[src/rtl/gcd_method_responder.sv]
// ---------------------------------------------------------------------------
// gcd_method_responder
//
// Callee side of a req / busy / return method-call handshake. A rising edge
// of gcd_req seen while idle latches gcd_a / gcd_b. The block then computes
// their greatest common divisor by iterative subtraction, one step per
// cycle. It holds gcd_busy high for the whole computation. When it finishes
// it drops gcd_busy, presents gcd_return and pulses gcd_done for one cycle.
//
// Parameters:
//   WIDTH       operand / result width (>= 2)
//
// Ports:
//   clk         system clock, rising edge
//   reset       asynchronous reset, active low
//   gcd_a       operand A, sampled when a call starts
//   gcd_b       operand B, sampled when a call starts
//   gcd_req     call request level; a call starts on its rising edge
//   gcd_busy    high from call start until the result is valid
//   gcd_return  result of the last completed call (0 after reset)
//   gcd_done    one-cycle pulse in the cycle gcd_busy falls
//   gcd_iters   (GCD_ITER_COUNT_EN only) number of CALC cycles used by the
//               last completed call, saturating at 32'hFFFFFFFF
//
// Optional feature macro: GCD_ITER_COUNT_EN
// ---------------------------------------------------------------------------
module gcd_method_responder #(
    parameter int WIDTH = 32
) (
    input  logic             clk,
    input  logic             reset,
    input  logic [WIDTH-1:0] gcd_a,
    input  logic [WIDTH-1:0] gcd_b,
    input  logic             gcd_req,
    output logic             gcd_busy,
    output logic [WIDTH-1:0] gcd_return,
    output logic             gcd_done
`ifdef GCD_ITER_COUNT_EN
    ,
    output logic [31:0]      gcd_iters
`endif
);

    typedef enum logic [1:0] {
        ST_IDLE,
        ST_CALC,
        ST_DONE
    } state_t;

    state_t           state, state_nxt;
    logic             req_d;
    logic [WIDTH-1:0] ra, ra_nxt;
    logic [WIDTH-1:0] rb, rb_nxt;
    logic [WIDTH-1:0] result, result_nxt;
    logic             busy_nxt;
    logic [WIDTH-1:0] return_nxt;
    logic             done_nxt;
    logic             start;

`ifdef GCD_ITER_COUNT_EN
    logic [31:0] iter_cnt, iter_cnt_nxt;
    logic [31:0] iters_nxt;
`endif

    // A call starts only on a low-to-high transition of gcd_req seen while
    // idle. A request held high across a call therefore never retriggers.
    assign start = gcd_req && !req_d && (state == ST_IDLE);

    // Next-state and datapath logic.
    // NOTE: every signal assigned here gets a default first, so no path can
    // leave it unassigned and infer a latch.
    always_comb begin
        state_nxt  = state;
        ra_nxt     = ra;
        rb_nxt     = rb;
        result_nxt = result;
        busy_nxt   = gcd_busy;
        return_nxt = gcd_return;
        done_nxt   = 1'b0;
`ifdef GCD_ITER_COUNT_EN
        iter_cnt_nxt = iter_cnt;
        iters_nxt    = gcd_iters;
`endif

        unique case (state)
            ST_IDLE: begin
                if (start) begin
                    ra_nxt    = gcd_a;
                    rb_nxt    = gcd_b;
                    busy_nxt  = 1'b1;
                    state_nxt = ST_CALC;
`ifdef GCD_ITER_COUNT_EN
                    iter_cnt_nxt = '0;
`endif
                end
            end

            ST_CALC: begin
`ifdef GCD_ITER_COUNT_EN
                // Every CALC cycle counts, including the terminating one.
                iter_cnt_nxt = (iter_cnt == 32'hFFFF_FFFF) ? iter_cnt
                                                           : iter_cnt + 32'd1;
`endif
                // Terminal tests come first, so the subtractions below only
                // run with both operands non-zero and the larger one as the
                // minuend. They can never underflow.
                if (ra == '0) begin
                    result_nxt = rb;
                    state_nxt  = ST_DONE;
                end else if (rb == '0) begin
                    result_nxt = ra;
                    state_nxt  = ST_DONE;
                end else if (ra == rb) begin
                    result_nxt = ra;
                    state_nxt  = ST_DONE;
                end else if (ra > rb) begin
                    ra_nxt = ra - rb;
                end else begin
                    rb_nxt = rb - ra;
                end
            end

            ST_DONE: begin
                return_nxt = result;
                busy_nxt   = 1'b0;
                done_nxt   = 1'b1;
                state_nxt  = ST_IDLE;
`ifdef GCD_ITER_COUNT_EN
                iters_nxt = iter_cnt;
`endif
            end

            default: begin
                state_nxt = ST_IDLE;
            end
        endcase
    end

    // State and datapath registers. Reset clears everything at once, so a
    // call in flight is abandoned without a gcd_done pulse.
    // NOTE: sequential state uses non-blocking assignments so that every
    // register samples the values from before the clock edge.
    always_ff @(posedge clk or negedge reset) begin
        if (!reset) begin
            state      <= ST_IDLE;
            req_d      <= 1'b0;
            ra         <= '0;
            rb         <= '0;
            result     <= '0;
            gcd_busy   <= 1'b0;
            gcd_return <= '0;
            gcd_done   <= 1'b0;
`ifdef GCD_ITER_COUNT_EN
            iter_cnt   <= '0;
            gcd_iters  <= '0;
`endif
        end else begin
            state      <= state_nxt;
            req_d      <= gcd_req;
            ra         <= ra_nxt;
            rb         <= rb_nxt;
            result     <= result_nxt;
            gcd_busy   <= busy_nxt;
            gcd_return <= return_nxt;
            gcd_done   <= done_nxt;
`ifdef GCD_ITER_COUNT_EN
            iter_cnt   <= iter_cnt_nxt;
            gcd_iters  <= iters_nxt;
`endif
        end
    end

endmodule

[config.mk]
export PLATFORM = asap7
export DESIGN_NAME = gcd_method_responder
export DESIGN_NICKNAME = d
export VERILOG_FILES = /design/src/rtl/gcd_method_responder.sv
export SDC_FILE = /design/constraint.sdc
export NUM_CORES = 1
export LEC_CHECK = 0
export ABC_AREA = 1
export CAP_MARGIN = 10
export CORE_MARGIN = 2
export CORE_UTILIZATION = 50
export CORNER = WC
export DETAILED_ROUTE_END_ITERATION = 12
export DONT_BUFFER_PORTS = 1
export PLACE_DENSITY = 0.75
export SLEW_MARGIN = 30
export SYNTH_ARGS = -nofsm -noshare
export SYNTH_HDL_FRONTEND = slang
export SYNTH_SLANG_ARGS = --single-unit
[constraint.sdc]
# times in ps, capacitances in fF
create_clock -name clk -period 1400 [get_ports clk]
set_input_delay 420 -clock clk [delete_from_list [all_inputs] [get_ports clk]]
set_output_delay 420 -clock clk [all_outputs]
set_load 5 [all_outputs]
Yosys cells after proc, flatten, opt, wreduce, memory -nomap -nowiden
Index checks and enable logic that the tools add are counted.
- add/subtract/negate cells: 2
- magnitude comparators: 1
- equality and inequality tests: 10
- mux-type cells: 23
- reduce and logical (&&, ||, !) cells: 14
- operators by type and width (operator ; number):
    $mux W32 ; 13
    $pmux W32 S2 ; 2
    $logic_not A32 Y1 ; 2
    $sub A32 B32 Y32 ; 2
    $eq A32 B32 Y1 ; 1
    $gt A32 B32 Y1 ; 1
    $ne A2 B2 Y1 const B ; 6
    $reduce_and A6 Y1 ; 2
    $mux W2 ; 4
    $reduce_and A2 Y1 ; 3
    $ne A4 B4 Y1 const B ; 1
    $pmux W2 S2 ; 1
    $reduce_bool A2 Y1 ; 2
    $reduce_bool A3 Y1 ; 1
    $eq A2 B1 Y1 const B ; 1
    $eq A2 B2 Y1 const B ; 1
    $logic_and A1 B1 Y1 ; 2
    $logic_not A2 Y1 ; 1
    $mux W1 ; 2
    $pmux W1 S2 ; 1
    $logic_not A1 Y1 ; 1
- bits in registers: 133
- bits of input ports: 67
- output and inout bits: 34
- word-level logic and storage cells: 58

Longest topological paths before layout
Gate-level depths: netlist of the first run.
- word-level depth: 6
- depth in mapped cells: 16

Worst setup path after synthesis of the first run
No wires, ideal clock.
- path type: input-to-reg
- start point: in gcd_req
- end point: reg rb[1]
- library setup time: 37.2 ps
- data arrival time: 669.3 ps
- data required time: 1362.8 ps
- setup slack: 693.4 ps
- cell stages on the path: 9
- buffers on the path: 3
- cells stage by stage: NAND2x1 -> AO21x1 -> AOI21x1 -> BUFx3 -> NAND2x1 -> BUFx6f -> BUFx12f -> NAND2x2 -> OAI21x1
- word-level cells in the longest chain between the ends: 4
- ends and longest elaborated chain (what ; line ; RTL):
    start: declaration ; 34 ; input logic gcd_req,
    $logic_and A1 B1 Y1 (2 in a row) ; 67 ; assign start = gcd_req && !req_d && (state == ST_IDLE);
    $ne A2 B2 Y1 (no source line) ; n/a ;
    $reduce_and A6 Y1 (no source line) ; n/a ;
    end signal: assignment ; 161 ; rb <= rb_nxt;
    end: declaration ; 53 ; logic [WIDTH-1:0] rb, rb_nxt;
No other way between the ends.
A chain may end at the register's enable or synchronous reset.

Final worst setup path of the first run
- start point: reg rb[1]
- end point: reg ra[11]
- word-level cells in the longest chain between the ends: 6
- elaborated cells between the ends (all ways): 13
- classes of those cells: 1 x add/sub; 1 x order compare; 4 x eq/ne; 5 x mux; 2 x reduce/logical
- ends and longest elaborated chain (what ; line ; RTL):
    $sub A32 B32 Y32 ; 117 ; ra_nxt = ra - rb;
    $mux W32 ; 116 ; end else if (ra > rb) begin
    $mux W32 ; 113 ; end else if (ra == rb) begin
    $mux W32 ; 110 ; end else if (rb == '0) begin
    $mux W32 ; 107 ; if (ra == '0) begin
    $pmux W32 S2 ; 85 ; unique case (state)
    end signal: assignment ; 160 ; ra <= ra_nxt;
    end: declaration ; 52 ; logic [WIDTH-1:0] ra, ra_nxt;
Several ways; a longest one is shown, not always the timed one. The select of a mux whose other input is x is not followed.

==> results of run 1 <==
worst max-delay path, delay by kind of cell (launching register included):
| family | cells | cell delay, ps |
|---|---|---|
| AND/OR/NAND/NOR | 3 | 256 |
| buffers and inverters | 3 | 229 |
| AO/OA/AOI/OAI | 5 | 178 |
| flip-flops | 1 | 135 |
| adder cells (fa/ha/maj) | 1 | 115 |
kinds of logic after synthesis:
logic type / Yosys count / share of synthesized area
AOI/OAI and AO/OA: 562 / 0.327
xor gates and xnor gates: 32 / 0.0277
adders and majority gates: 7 / 0.00573
buffers and inverters: 276 / 0.0841
DFF: 133 / 0.272
other: 1 / 0.000236
and+or+nand+nor: 534 / 0.284
synth_stat cells, types with 20 or more instances:
cell type                instances
AND2x2_ASAP7_75t_R              28
AO21x1_ASAP7_75t_R             151
AOI21x1_ASAP7_75t_R            139
BUFx2_ASAP7_75t_R               41
DFFASRHQNx1_ASAP7_75t_R        133
INVx1_ASAP7_75t_R              185
INVx2_ASAP7_75t_R               22
NAND2x1_ASAP7_75t_R            201
NAND2x2_ASAP7_75t_R             33
NAND3x1_ASAP7_75t_R             45
NOR2x1_ASAP7_75t_R             200
OA21x2_ASAP7_75t_R              56
OAI21x1_ASAP7_75t_R            204
XOR2x2_ASAP7_75t_R              20
power breakdown:
part	switching, mW	total, mW	internal (mW)	leakage [nW]
Combinational	0.00216	0.00470	0.0000623	2470
Sequential	0.0000149	0.0502	0.0500	253
Clock	0.0455	0.0933	0.0476	102
Total	0.0477	0.148	0.0977	2830
state kept, by name, summed over array words and instances (netlist names):
name	cells
gcd_return	32
ra	32
rb	32
result	32
state	2
gcd_busy	1
gcd_done	1
req_d	1
layer usage:
metal  track usage  part of all wire  up-vias
M1               -                 -     5102
M5          0.0309             0.042        4
M6               0                 0        0
M2           0.227              0.34     7642
M7               0                 0        -
M3           0.210              0.50      922
M4          0.0313              0.13      141
cell type report:
cell class / instances / area, µm² / area share
tie: 133 / 5.82 / 0.0292
tap: 140 / 4.08 / 0.0205
inverter: 208 / 9.52 / 0.0478
timing repair buffer: 24 / 3.28 / 0.0165
sequential: 133 / 50.4 / 0.253
clock inverter: 14 / 2.78 / 0.0140
multi-input combinational: 1135 / 120 / 0.601
clock buffer: 18 / 3.57 / 0.0180
worst max path at each step:
stage | from | endpoint | slack (ps) | depth (start not counted)
final | rb[1]$_DFFE_PN0P_ | ra[11]$_DFFE_PN0P_ | 432 | 12
after global routing | rb[1]$_DFFE_PN0P_ | ra[11]$_DFFE_PN0P_ | 399 | 12
after CTS | rb[1]$_DFFE_PN0P_ | ra[10]$_DFFE_PN0P_ | 460 | 12
after detailed placement | rb[1]$_DFFE_PN0P_ | ra[4]$_DFFE_PN0P_ | 468 | 12
after global placement | rb[1]$_DFFE_PN0P_ | ra[8]$_DFFE_PN0P_ | 492 | 12
after floorplan | gcd_req | rb[1]$_DFFE_PN0P_ | 693 | 9
==> reports/qor.yml, run 1 <==
placement:
  routabilityCongestion: 0.672
  port_buffers: 0
  pre_cts_ws_ps: 468
  place_inst: 1765
  dp_area_um2: 191
  place.detailed.hpwl_mm: 3.72
synth:
  netlist_top_cells_area: "DFFASRHQNx1_ASAP7_75t_R, OAI21x1_ASAP7_75t_R, NAND2x1_ASAP7_75t_R"
  avgSynthCellArea_um2: 0.120
  syn-cell-area_um2: 186
  async_set_or_reset_register_ratio_after_synthesis: 1.00
  synth_largest_type_area_fraction: 0.272
  synth-seq-cells: 133
  ys_seq_area_frac: 0.272
  synth_largest_area_cell: "DFFASRHQNx1_ASAP7_75t_R"
  postSynthCellCount: 1545
  synth_cell_types: 31
  synth-warning-count: 1
  ys_dominant_reg_cell: "DFFASRHQNx1_ASAP7_75t_R"
cts:
  tritoncts: "done"
  cts_sinks: 133
  cts-hold-fix-buffers: 0
  h_tree_depth: 4
  cts_setup_buffers: 0
  cts-root-buf: "BUFx4_ASAP7_75t_R"
  clock_path_buffers: 2
  path_clk_slew_ps: 26
  insertion_delay_ps: 130
  cts_made_buffers: 17
  cts_resized: 0
sta:
  min_period_over_period: 0.692
  fin_worst_skew_ps: 10.1
  actual_transition_at_the_worst_max_transition_pin_ps: 564
  rsz_0062_raised_after_global_routing: "false"
  setup_slack_ps: 432
  hold_viol: 0
  setup_viol: 0
  fin_worst_hold_slack_ps: 109
  final_period_minus_worst_setup_slack_ps: 968
  drv_slew: 109
  timing.setup.tns_ps: 0
  headroom_to_the_max_slew_limit: -0.763
  max_clock_freq_ghz: 1.03
critical_path:
  setup.worst_path.end_class: "register"
  worst_r2r_endpoint: "ra[11]$_DFFE_PN0P_"
  reg2reg_depth: 12
  crit_path_cell_trace: "INVx1, FAx1, AOI21x1, INVx1, AOI21x1, OAI21x1, AOI21x1, NAND2x2, NAND2x2, BUFx3, NAND2x1, OAI21x1"
  worst-r2r-setup-slack_ps: 432
  cp_slowest_stage_delay_ps: 135
  crit_fanout: 29
  setup.worst_path.start_class: "register"
  cp_data_required_time_ps: 1514
  rr_startpoint: "rb[1]$_DFFE_PN0P_"
  timing.critical_path.slowest_stage_cell: "DFFASRHQNx1_ASAP7_75t_R"
  critPathKind: "register to register"
  cpMostUsedCell: "AOI21x1_ASAP7_75t_R"
  worst_ep_arrival_time_ps: 1082
detailed_routing:
  vias_per_cell: 7.65
  route.m3.wl_mm: 2.29
  m4_wirelength_um: 586
  ant_nets: 0
  routed_length_per_instance_um: 2.56
  first_iter_violations: 243
  route.layer.m2.wl_mm: 1.55
  drc: 0
  drt_first_pass_iters: 4
  routed_wl_mm: 4.62
  detailroute.via_count: 13800
pwr:
  power_per_cell_area_nw_per_um2: 745
  vdd_ir_drop_max_mv: 0.627
  leak_pwr_nw: 2830
  fin_total_pwr_uw: 148
global_routing:
  pin_count_of_the_biggest_net_entering_global_routing: 134
  via_count_of_the_first_global_routing_pass: 12400
  global_route_wire_length_before_repair_mm: 6.94
  grt_util_all_layers: 0.103
  grt.overflow.total: 0
flow_run:
  timing.max_cap.violations: 0
floorplan:
  die_width_um: 23.3
  floorplan.die_area_um2: 541
  die_y_um: 23.3
  initial_utilization: 0.512
  top_level_ports: 101
  num_rows: 70
  core_um2: 362
finish:
  antenna_cells: 0
  final_net_count: 1721
  final_common_cell: "OAI21x1_ASAP7_75t_R"
  final_core_utilization: 0.549
  layout-area-overhead-vs-synth_pct: 7.22
  non_filler_cells_final: 1805
  most_frequent_cells_in_the_layout: "OAI21x1_ASAP7_75t_R, NAND2x1_ASAP7_75t_R, NOR2x1_ASAP7_75t_R"
  drive_gt1_frac: 0.146
  final_design_instance_area_without_fill_um2: 199
  final.fill_count: 1920
run_status:
  violations_in_the_final_reports: "slew limit"
  status: "complete, but fails checks"
min_path:
  hold-path-cell-count: 2
  hold_path_startpoint: "result[1]$_DFFE_PN0P_"
  worstHoldEndpoint: "gcd_return[1]$_DFFE_PN0P_"
  hold_wc_path_type: "register to register"
Power figures use the tool's default switching activity.
==> run 2: changes to the inputs <==
==> constraint.sdc (replaced) <==
# times in ps, capacitances in fF
create_clock -name clk -period 920 [get_ports clk]
set_input_delay 276 -clock clk [delete_from_list [all_inputs] [get_ports clk]]
set_output_delay 276 -clock clk [all_outputs]
set_load 5 [all_outputs]
==> reports/qor.yml, run 2 (synthesized netlist as in run 1, its figures left out) <==
critical_path:
  rr_startpoint: "rb[0]$_DFFE_PN0P_"
  critPathKind: "register to register"
  cp_data_required_time_ps: 1014  # -500 ps
  setup.worst_path.start_class: "register"
  reg2reg_depth: 13  # +1
  crit_fanout: 16  # -45%
  worst_r2r_endpoint: "ra[28]$_DFFE_PN0P_"
  setup.worst_path.end_class: "register"
  worst_ep_arrival_time_ps: 860  # -222 ps
  worst-r2r-setup-slack_ps: 154  # -278 ps
finish:
  layout-area-overhead-vs-synth_pct: 6.26
  layout.area.seq_um2: 50.4  # unchanged
  antenna_cells: 0  # unchanged
  most_frequent_cells_in_the_layout: "OAI21x1_ASAP7_75t_R, NAND2x1_ASAP7_75t_R, NOR2x1_ASAP7_75t_R"
  final_net_count: 1719  # -0.12%
  final_common_cell: "OAI21x1_ASAP7_75t_R"
  multi_input_comb_area_um2: 120  # unchanged
  final.fill_count: 1942  # +1.1%
  drive_gt1_frac: 0.145  # -0.00103
sta:
  setup_viol: 0  # unchanged
  final_period_minus_worst_setup_slack_ps: 766  # -202 ps
  hold_viol: 0  # unchanged
  fin_worst_hold_slack_ps: 106  # -2.72 ps
  headroom_to_the_max_slew_limit: 0.229  # +0.991
  timing.setup.tns_ps: 0  # unchanged
  rsz_0062_raised_after_global_routing: "false"
  min_period_over_period: 0.832  # +0.141
  fin_worst_skew_ps: 9.14  # -0.991 ps
  actual_transition_at_the_worst_max_transition_pin_ps: 247  # -317 ps
  drv_slew: 0  # -100%
  max_clock_freq_ghz: 1.31  # +26%
global_routing:
  pin_count_of_the_biggest_net_entering_global_routing: 134  # unchanged
  most_utilized_layer_in_the_global_route_result: "M2"
  via_count_of_the_first_global_routing_pass: 12200  # -1.4%
  grt_util_all_layers: 0.102  # -0.000825
  m4_usage: 0.0315  # +0.000215
  groute.layer.m2.usage: 0.234  # +0.00650
  grt.overflow.total: 0  # unchanged
  fraction_of_m3_tracks_used_by_global_routing: 0.201  # -0.00834
  global_route_wire_length_before_repair_mm: 6.88  # -0.86%
min_path:
  worstHoldEndpoint: "gcd_return[15]$_DFFE_PN0P_"
  hold_path_startpoint: "result[15]$_DFFE_PN0P_"
  hold_wc_path_type: "register to register"
  hold-path-cell-count: 2  # unchanged
detailed_routing:
  routed_length_per_instance_um: 2.54  # -0.86%
  ant_nets: 0  # unchanged
  detailroute.via_count: 13700  # -1.1%
  routed_wl_mm: 4.58  # -0.97%
  first_iter_violations: 214  # -12%
  vias_per_cell: 7.57  # -1.0%
  drt_first_pass_iters: 4  # unchanged
  drc: 0  # unchanged
floorplan:
  core_um2: 362  # unchanged
  die_y_um: 23.3  # unchanged
  die_width_um: 23.3  # unchanged
  num_rows: 70  # unchanged
  top_level_ports: 101  # unchanged
  initial_utilization: 0.512  # unchanged
  floorplan.die_area_um2: 541  # unchanged
run_status:
  status: "completed"
cts:
  cts_setup_buffers: 0  # unchanged
  cts_sinks: 133  # unchanged
  clock_path_buffers: 2  # unchanged
  cts-hold-fix-buffers: 0  # unchanged
  insertion_delay_ps: 128  # -2 ps
  cts-root-buf: "BUFx4_ASAP7_75t_R"
  path_clk_slew_ps: 24  # -2 ps
  cts_made_buffers: 17  # unchanged
  h_tree_depth: 4  # unchanged
  cts_resized: 0  # unchanged
  tritoncts: "done"
placement:
  routabilityCongestion: 0.660  # -1.8%
  port_buffers: 0  # unchanged
  place.detailed.hpwl_mm: 3.73  # +0.10%
pwr:
  fin_total_pwr_uw: 220  # +48%
  power_per_cell_area_nw_per_um2: 1120  # +50%
  vdd_ir_drop_max_mv: 0.965  # +54%
  leak_pwr_nw: 2780  # -1.8%
flow_run:
  timing.max_cap.violations: 0  # unchanged
[run 2: critical path, stage by stage (launching register included)]
cell,delay (ps)
DFFASRHQNx1_ASAP7_75t_R,112
INVx1_ASAP7_75t_R,43
NAND2x1_ASAP7_75t_R,44
INVx1_ASAP7_75t_R,30
FAx1_ASAP7_75t_R,94
AOI21x1_ASAP7_75t_R,56
INVx1_ASAP7_75t_R,42
AOI21x1_ASAP7_75t_R,28
OAI21x1_ASAP7_75t_R,38
AOI21x1_ASAP7_75t_R,29
NAND2x2_ASAP7_75t_R,27
BUFx2_ASAP7_75t_R,106
NAND3x1_ASAP7_75t_R,37
OAI21x1_ASAP7_75t_R,24
[run 2: through the flow]
stage,utilization,cell area [µm²],std cells,setup slack [ps]
global route,0.544,197,1803,129
finish,0.544,197,1803,154
floorplan,-,191,1677,269
global placement,0.527,191,1767,186
CTS,0.542,196,1799,164
detailed placement,0.527,191,1767,172
[run 2: cell type report]
type | instances | share of cell area
flip-flops and latches | 133 | 0.256
inverters | 208 | 0.0483
repair buffers | 22 | 0.0118
tie cells | 133 | 0.0295
clock buffers | 21 | 0.0204
well taps | 140 | 0.0207
multi-input cells | 1135 | 0.606
clock inverters | 11 | 0.00769
[run 2: layer usage]
metal | wire length, µm | vias to the layer above
M2 | 1580 | 7493
M6 | 0 | 0
M5 | 195 | 2
M3 | 2200 | 932
M7 | 0 | -
M4 | 603 | 130
M1 | - | 5098
[run 2: worst max-delay path by stage]
stage,start,end,slack [ps],cells past startpoint
after floorplan,rb[0]$_DFFE_PN0P_,ra[20]$_DFFE_PN0P_,269,13
after global placement,rb[1]$_DFFE_PN0P_,ra[4]$_DFFE_PN0P_,186,12
after detailed placement,rb[1]$_DFFE_PN0P_,ra[3]$_DFFE_PN0P_,172,12
after CTS,rb[1]$_DFFE_PN0P_,ra[5]$_DFFE_PN0P_,164,12
after global routing,rb[1]$_DFFE_PN0P_,ra[3]$_DFFE_PN0P_,129,12
final,rb[0]$_DFFE_PN0P_,ra[28]$_DFFE_PN0P_,154,13
[run 2: power breakdown]
| group | internal, mW | leakage, nW | switching, mW |
|---|---|---|---|
| logic | 0.0000946 | 2420 | 0.00327 |
| clock network | 0.0765 | 101 | 0.0613 |
| registers | 0.0761 | 253 | 0.0000243 |
| total | 0.153 | 2780 | 0.0646 |
==> run 3: changes to the inputs <==
--- a/config.mk
+++ b/config.mk
@@ -5,14 +5,14 @@
 export SDC_FILE = /design/constraint.sdc
 export NUM_CORES = 1
 export LEC_CHECK = 0
-export ABC_AREA = 1
+export ABC_AREA = 0
 export CAP_MARGIN = 10
 export CORE_MARGIN = 2
 export CORE_UTILIZATION = 50
 export CORNER = WC
 export DETAILED_ROUTE_END_ITERATION = 12
 export DONT_BUFFER_PORTS = 1
-export PLACE_DENSITY = 0.75
+export PLACE_DENSITY = 0.77
 export SLEW_MARGIN = 30
 export SYNTH_ARGS = -nofsm -noshare
 export SYNTH_HDL_FRONTEND = slang
==> constraint.sdc (replaced) <==
# times in ps, capacitances in fF
create_clock -name clk -period 660 [get_ports clk]
set_input_delay 198 -clock clk [delete_from_list [all_inputs] [get_ports clk]]
set_output_delay 198 -clock clk [all_outputs]
set_load 5 [all_outputs]
==> reports/qor.yml, run 3 <==
sta:
  rsz_0062_raised_after_global_routing: "true"
  setup_slack_ps: -26.5  # -181 ps
  actual_transition_at_the_worst_max_transition_pin_ps: 205  # -41.4 ps
  drv_slew: 0  # unchanged
  headroom_to_the_max_slew_limit: 0.358  # +0.129
  fin_worst_skew_ps: 8.22  # -0.919 ps
  hold_viol: 0  # unchanged
  final_period_minus_worst_setup_slack_ps: 687  # -79.3 ps
  min_period_over_period: 1.04  # +0.208
  setup_viol: 58  # +58
  max_clock_freq_ghz: 1.46  # +12%
placement:
  place.detailed.hpwl_mm: 3.75  # +0.65%
  pre_cts_ws_ps: -28.8  # -201 ps
  place_inst: 1650  # -6.6%
  routabilityCongestion: 0.667  # +1.1%
  port_buffers: 0  # unchanged
run_status:
  violations_in_the_final_reports: "setup timing"
  status: "complete, but fails checks"
finish:
  final_core_utilization: 0.564  # +0.0196
  layout-area-overhead-vs-synth_pct: 10.5
  non_filler_cells_final: 1699  # -5.8%
  most_frequent_cells_in_the_layout: "DFFASRHQNx1_ASAP7_75t_R, TIEHIx1_ASAP7_75t_R, BUFx2_ASAP7_75t_R"
  antenna_cells: 0  # unchanged
  drive_gt1_frac: 0.410  # +0.265
  final_net_count: 1617  # -5.9%
floorplan:
  initial_utilization: 0.510  # -0.00204
  top_level_ports: 101  # unchanged
  floorplan.die_area_um2: 527  # -2.7%
  num_rows: 69  # -1.4%
  die_width_um: 23.0  # -1.3%
  die_y_um: 23.0  # -1.3%
  core_um2: 352  # -2.8%
critical_path:
  worst-r2r-setup-slack_ps: -27  # -181 ps
  setup.worst_path.start_class: "register"
  cp_data_required_time_ps: 756  # -258 ps
  path_delay_family: "compound AO/OA/AOI/OAI gates"
  setup.worst_path.end_class: "register"
  reg2reg_depth: 14  # +1
  timing.critical_path.buf_inv: 3  # -1
  worst_r2r_endpoint: "rb[29]$_DFFE_PN0P_"
  crit_fanout: 6  # -10
  timing.critical_path.slowest_stage_cell: "DFFASRHQNx1_ASAP7_75t_R"
  cp_slowest_stage_delay_ps: 94  # -18 ps
  crit_path_cell_trace: "INVx2, AND2x4, FAx1, OR2x2, AO221x1, AND4x1, OR2x2, AO221x2, AOI221x1, BUFx3, OAI21x1, BUFx3, OR3x1, OA211x2"
  worst_ep_arrival_time_ps: 782  # -78 ps
  rr_startpoint: "rb[0]$_DFFE_PN0P_"
  critPathKind: "register to register"
synth:
  synth_largest_type_area_fraction: 0.281  # +0.00899
  ys_dominant_reg_cell: "DFFASRHQNx1_ASAP7_75t_R"
  synth-seq-cells: 133  # unchanged
  yosysMostFrequentCell: "DFFASRHQNx1_ASAP7_75t_R"
  postSynthCellCount: 1352  # -12%
  avgSynthCellArea_um2: 0.133  # +11%
  synth-warning-count: 1  # unchanged
  async_set_or_reset_register_ratio_after_synthesis: 1.00  # unchanged
  synth.top_cells.by_count: "DFFASRHQNx1_ASAP7_75t_R, INVx1_ASAP7_75t_R, OA21x2_ASAP7_75t_R"
  syn-cell-area_um2: 180  # -3.2%
  synth_cell_types: 50  # +61%
  ys_seq_area_frac: 0.281  # +0.00899
  netlist_top_cells_area: "DFFASRHQNx1_ASAP7_75t_R, XNOR2x2_ASAP7_75t_R, OA21x2_ASAP7_75t_R"
  synth_largest_area_cell: "DFFASRHQNx1_ASAP7_75t_R"
global_routing:
  grt.overflow.total: 0  # unchanged
  grt_util_all_layers: 0.108  # +0.00592
  global_route_wire_length_before_repair_mm: 7.21  # +4.8%
  via_count_of_the_first_global_routing_pass: 12600  # +3.5%
  pin_count_of_the_biggest_net_entering_global_routing: 134  # unchanged
cts:
  clock_path_buffers: 2  # unchanged
  h_tree_depth: 4  # unchanged
  cts_made_buffers: 17  # unchanged
  cts_sinks: 133  # unchanged
  path_clk_slew_ps: 22  # -2 ps
  cts-root-buf: "BUFx4_ASAP7_75t_R"
  insertion_delay_ps: 130  # +2 ps
  tritoncts: "done"
detailed_routing:
  vias_per_cell: 8.70  # +15%
  first_iter_violations: 564  # +160%
  drc: 0  # unchanged
  routed_wl_mm: 4.89  # +6.9%
  routed_length_per_instance_um: 2.88  # +13%
  detailroute.via_count: 14800  # +8.3%
  drt_first_pass_iters: 4  # unchanged
  ant_nets: 0  # unchanged
min_path:
  hold_wc_path_type: "input pin to asynchronous set/reset pin"
flow_run:
  timing.max_cap.violations: 0  # unchanged
-- run 3: changes by cell type after synthesis, sizes merged, moves of 53 or more --
cell,before,now
OA211,0,71
AND3,1,86
OAI21,204,37
AND2,29,88
XNOR2,12,82
AO22,0,53
AOI21,139,68
NOR2,206,12
INV,208,118
NAND2,234,86
AO21,151,69
-- run 3: how the worst max path moves through the flow --
stage / startpoint / endpoint / slack, ps / cells after the start
6_report: rb[0]$_DFFE_PN0P_ / rb[29]$_DFFE_PN0P_ / -27 / 14
4_1_cts: rb[0]$_DFFE_PN0P_ / rb[29]$_DFFE_PN0P_ / -23 / 14
3_3_place_gp: rb[0]$_DFFE_PN0P_ / rb[1]$_DFFE_PN0P_ / -22 / 14
2_1_floorplan: rb[0]$_DFFE_PN0P_ / rb[26]$_DFFE_PN0P_ / -50 / 13
3_5_place_dp: rb[0]$_DFFE_PN0P_ / rb[1]$_DFFE_PN0P_ / -29 / 14
5_1_grt: rb[0]$_DFFE_PN0P_ / rb[29]$_DFFE_PN0P_ / -45 / 14
-- run 3: cell families (layout without fill, tap and decap cells) --
family,count (synthesis),in the layout,synth area share
flops,133,133,0.281
compound gates,516,516,0.353
buf+inv,228,305,0.0854
simple gates,371,371,0.190
xor+xnor,86,86,0.0773
other cells,1,133,0.000243
fa+ha+maj,17,17,0.0132
-- run 3: layout make-up --
cell class                 instances  area (µm²)
multi-input combinational        990         114
tap                              138        4.02
timing repair buffer             155        13.9
sequential                       133        50.4
clock inverter                     6       0.467
tie                              133        5.82
clock buffer                      26        4.62
inverter                         118        5.34
fill                            1742         154
-- run 3: stage by stage --
step	cell area, µm²	hold WS (ps)	setup TNS (ps)
final	199	42.3	-753
after global routing	199	31.1	-1889
after CTS	198	38.0	-482
after detailed placement	190	87.6	-375
after global placement	190	86.8	-205
after floorplan	186	84.3	-1477
-- run 3: per-layer routing --
| metal | vias up | part of all wire | routed length (µm) | GRT usage |
|---|---|---|---|---|
| M7 | - | 0.00020 | 1 | 0.000424 |
| M6 | 2 | 0.00020 | 1 | 0 |
| M5 | 6 | 0.040 | 197 | 0.0336 |
| M4 | 137 | 0.15 | 717 | 0.0340 |
| M3 | 1369 | 0.49 | 2380 | 0.214 |
| M2 | 8156 | 0.33 | 1590 | 0.242 |
| M1 | 5119 | - | - | - |
-- run 3: timing repair --
item | in CTS | in global routing
pin swaps | 13 | 15
hold endpoints to repair | 0 | 0
setup buffers | 9 | 4
hold buffers | 0 | 0
setup endpoints to repair | 44 | 63
cloned | 3 | 2
gates resized for setup | 25 | 16
Power of run 3 is not shown: default switching activity piles up to over one toggle a cycle in this logic, so the estimate is an artifact.
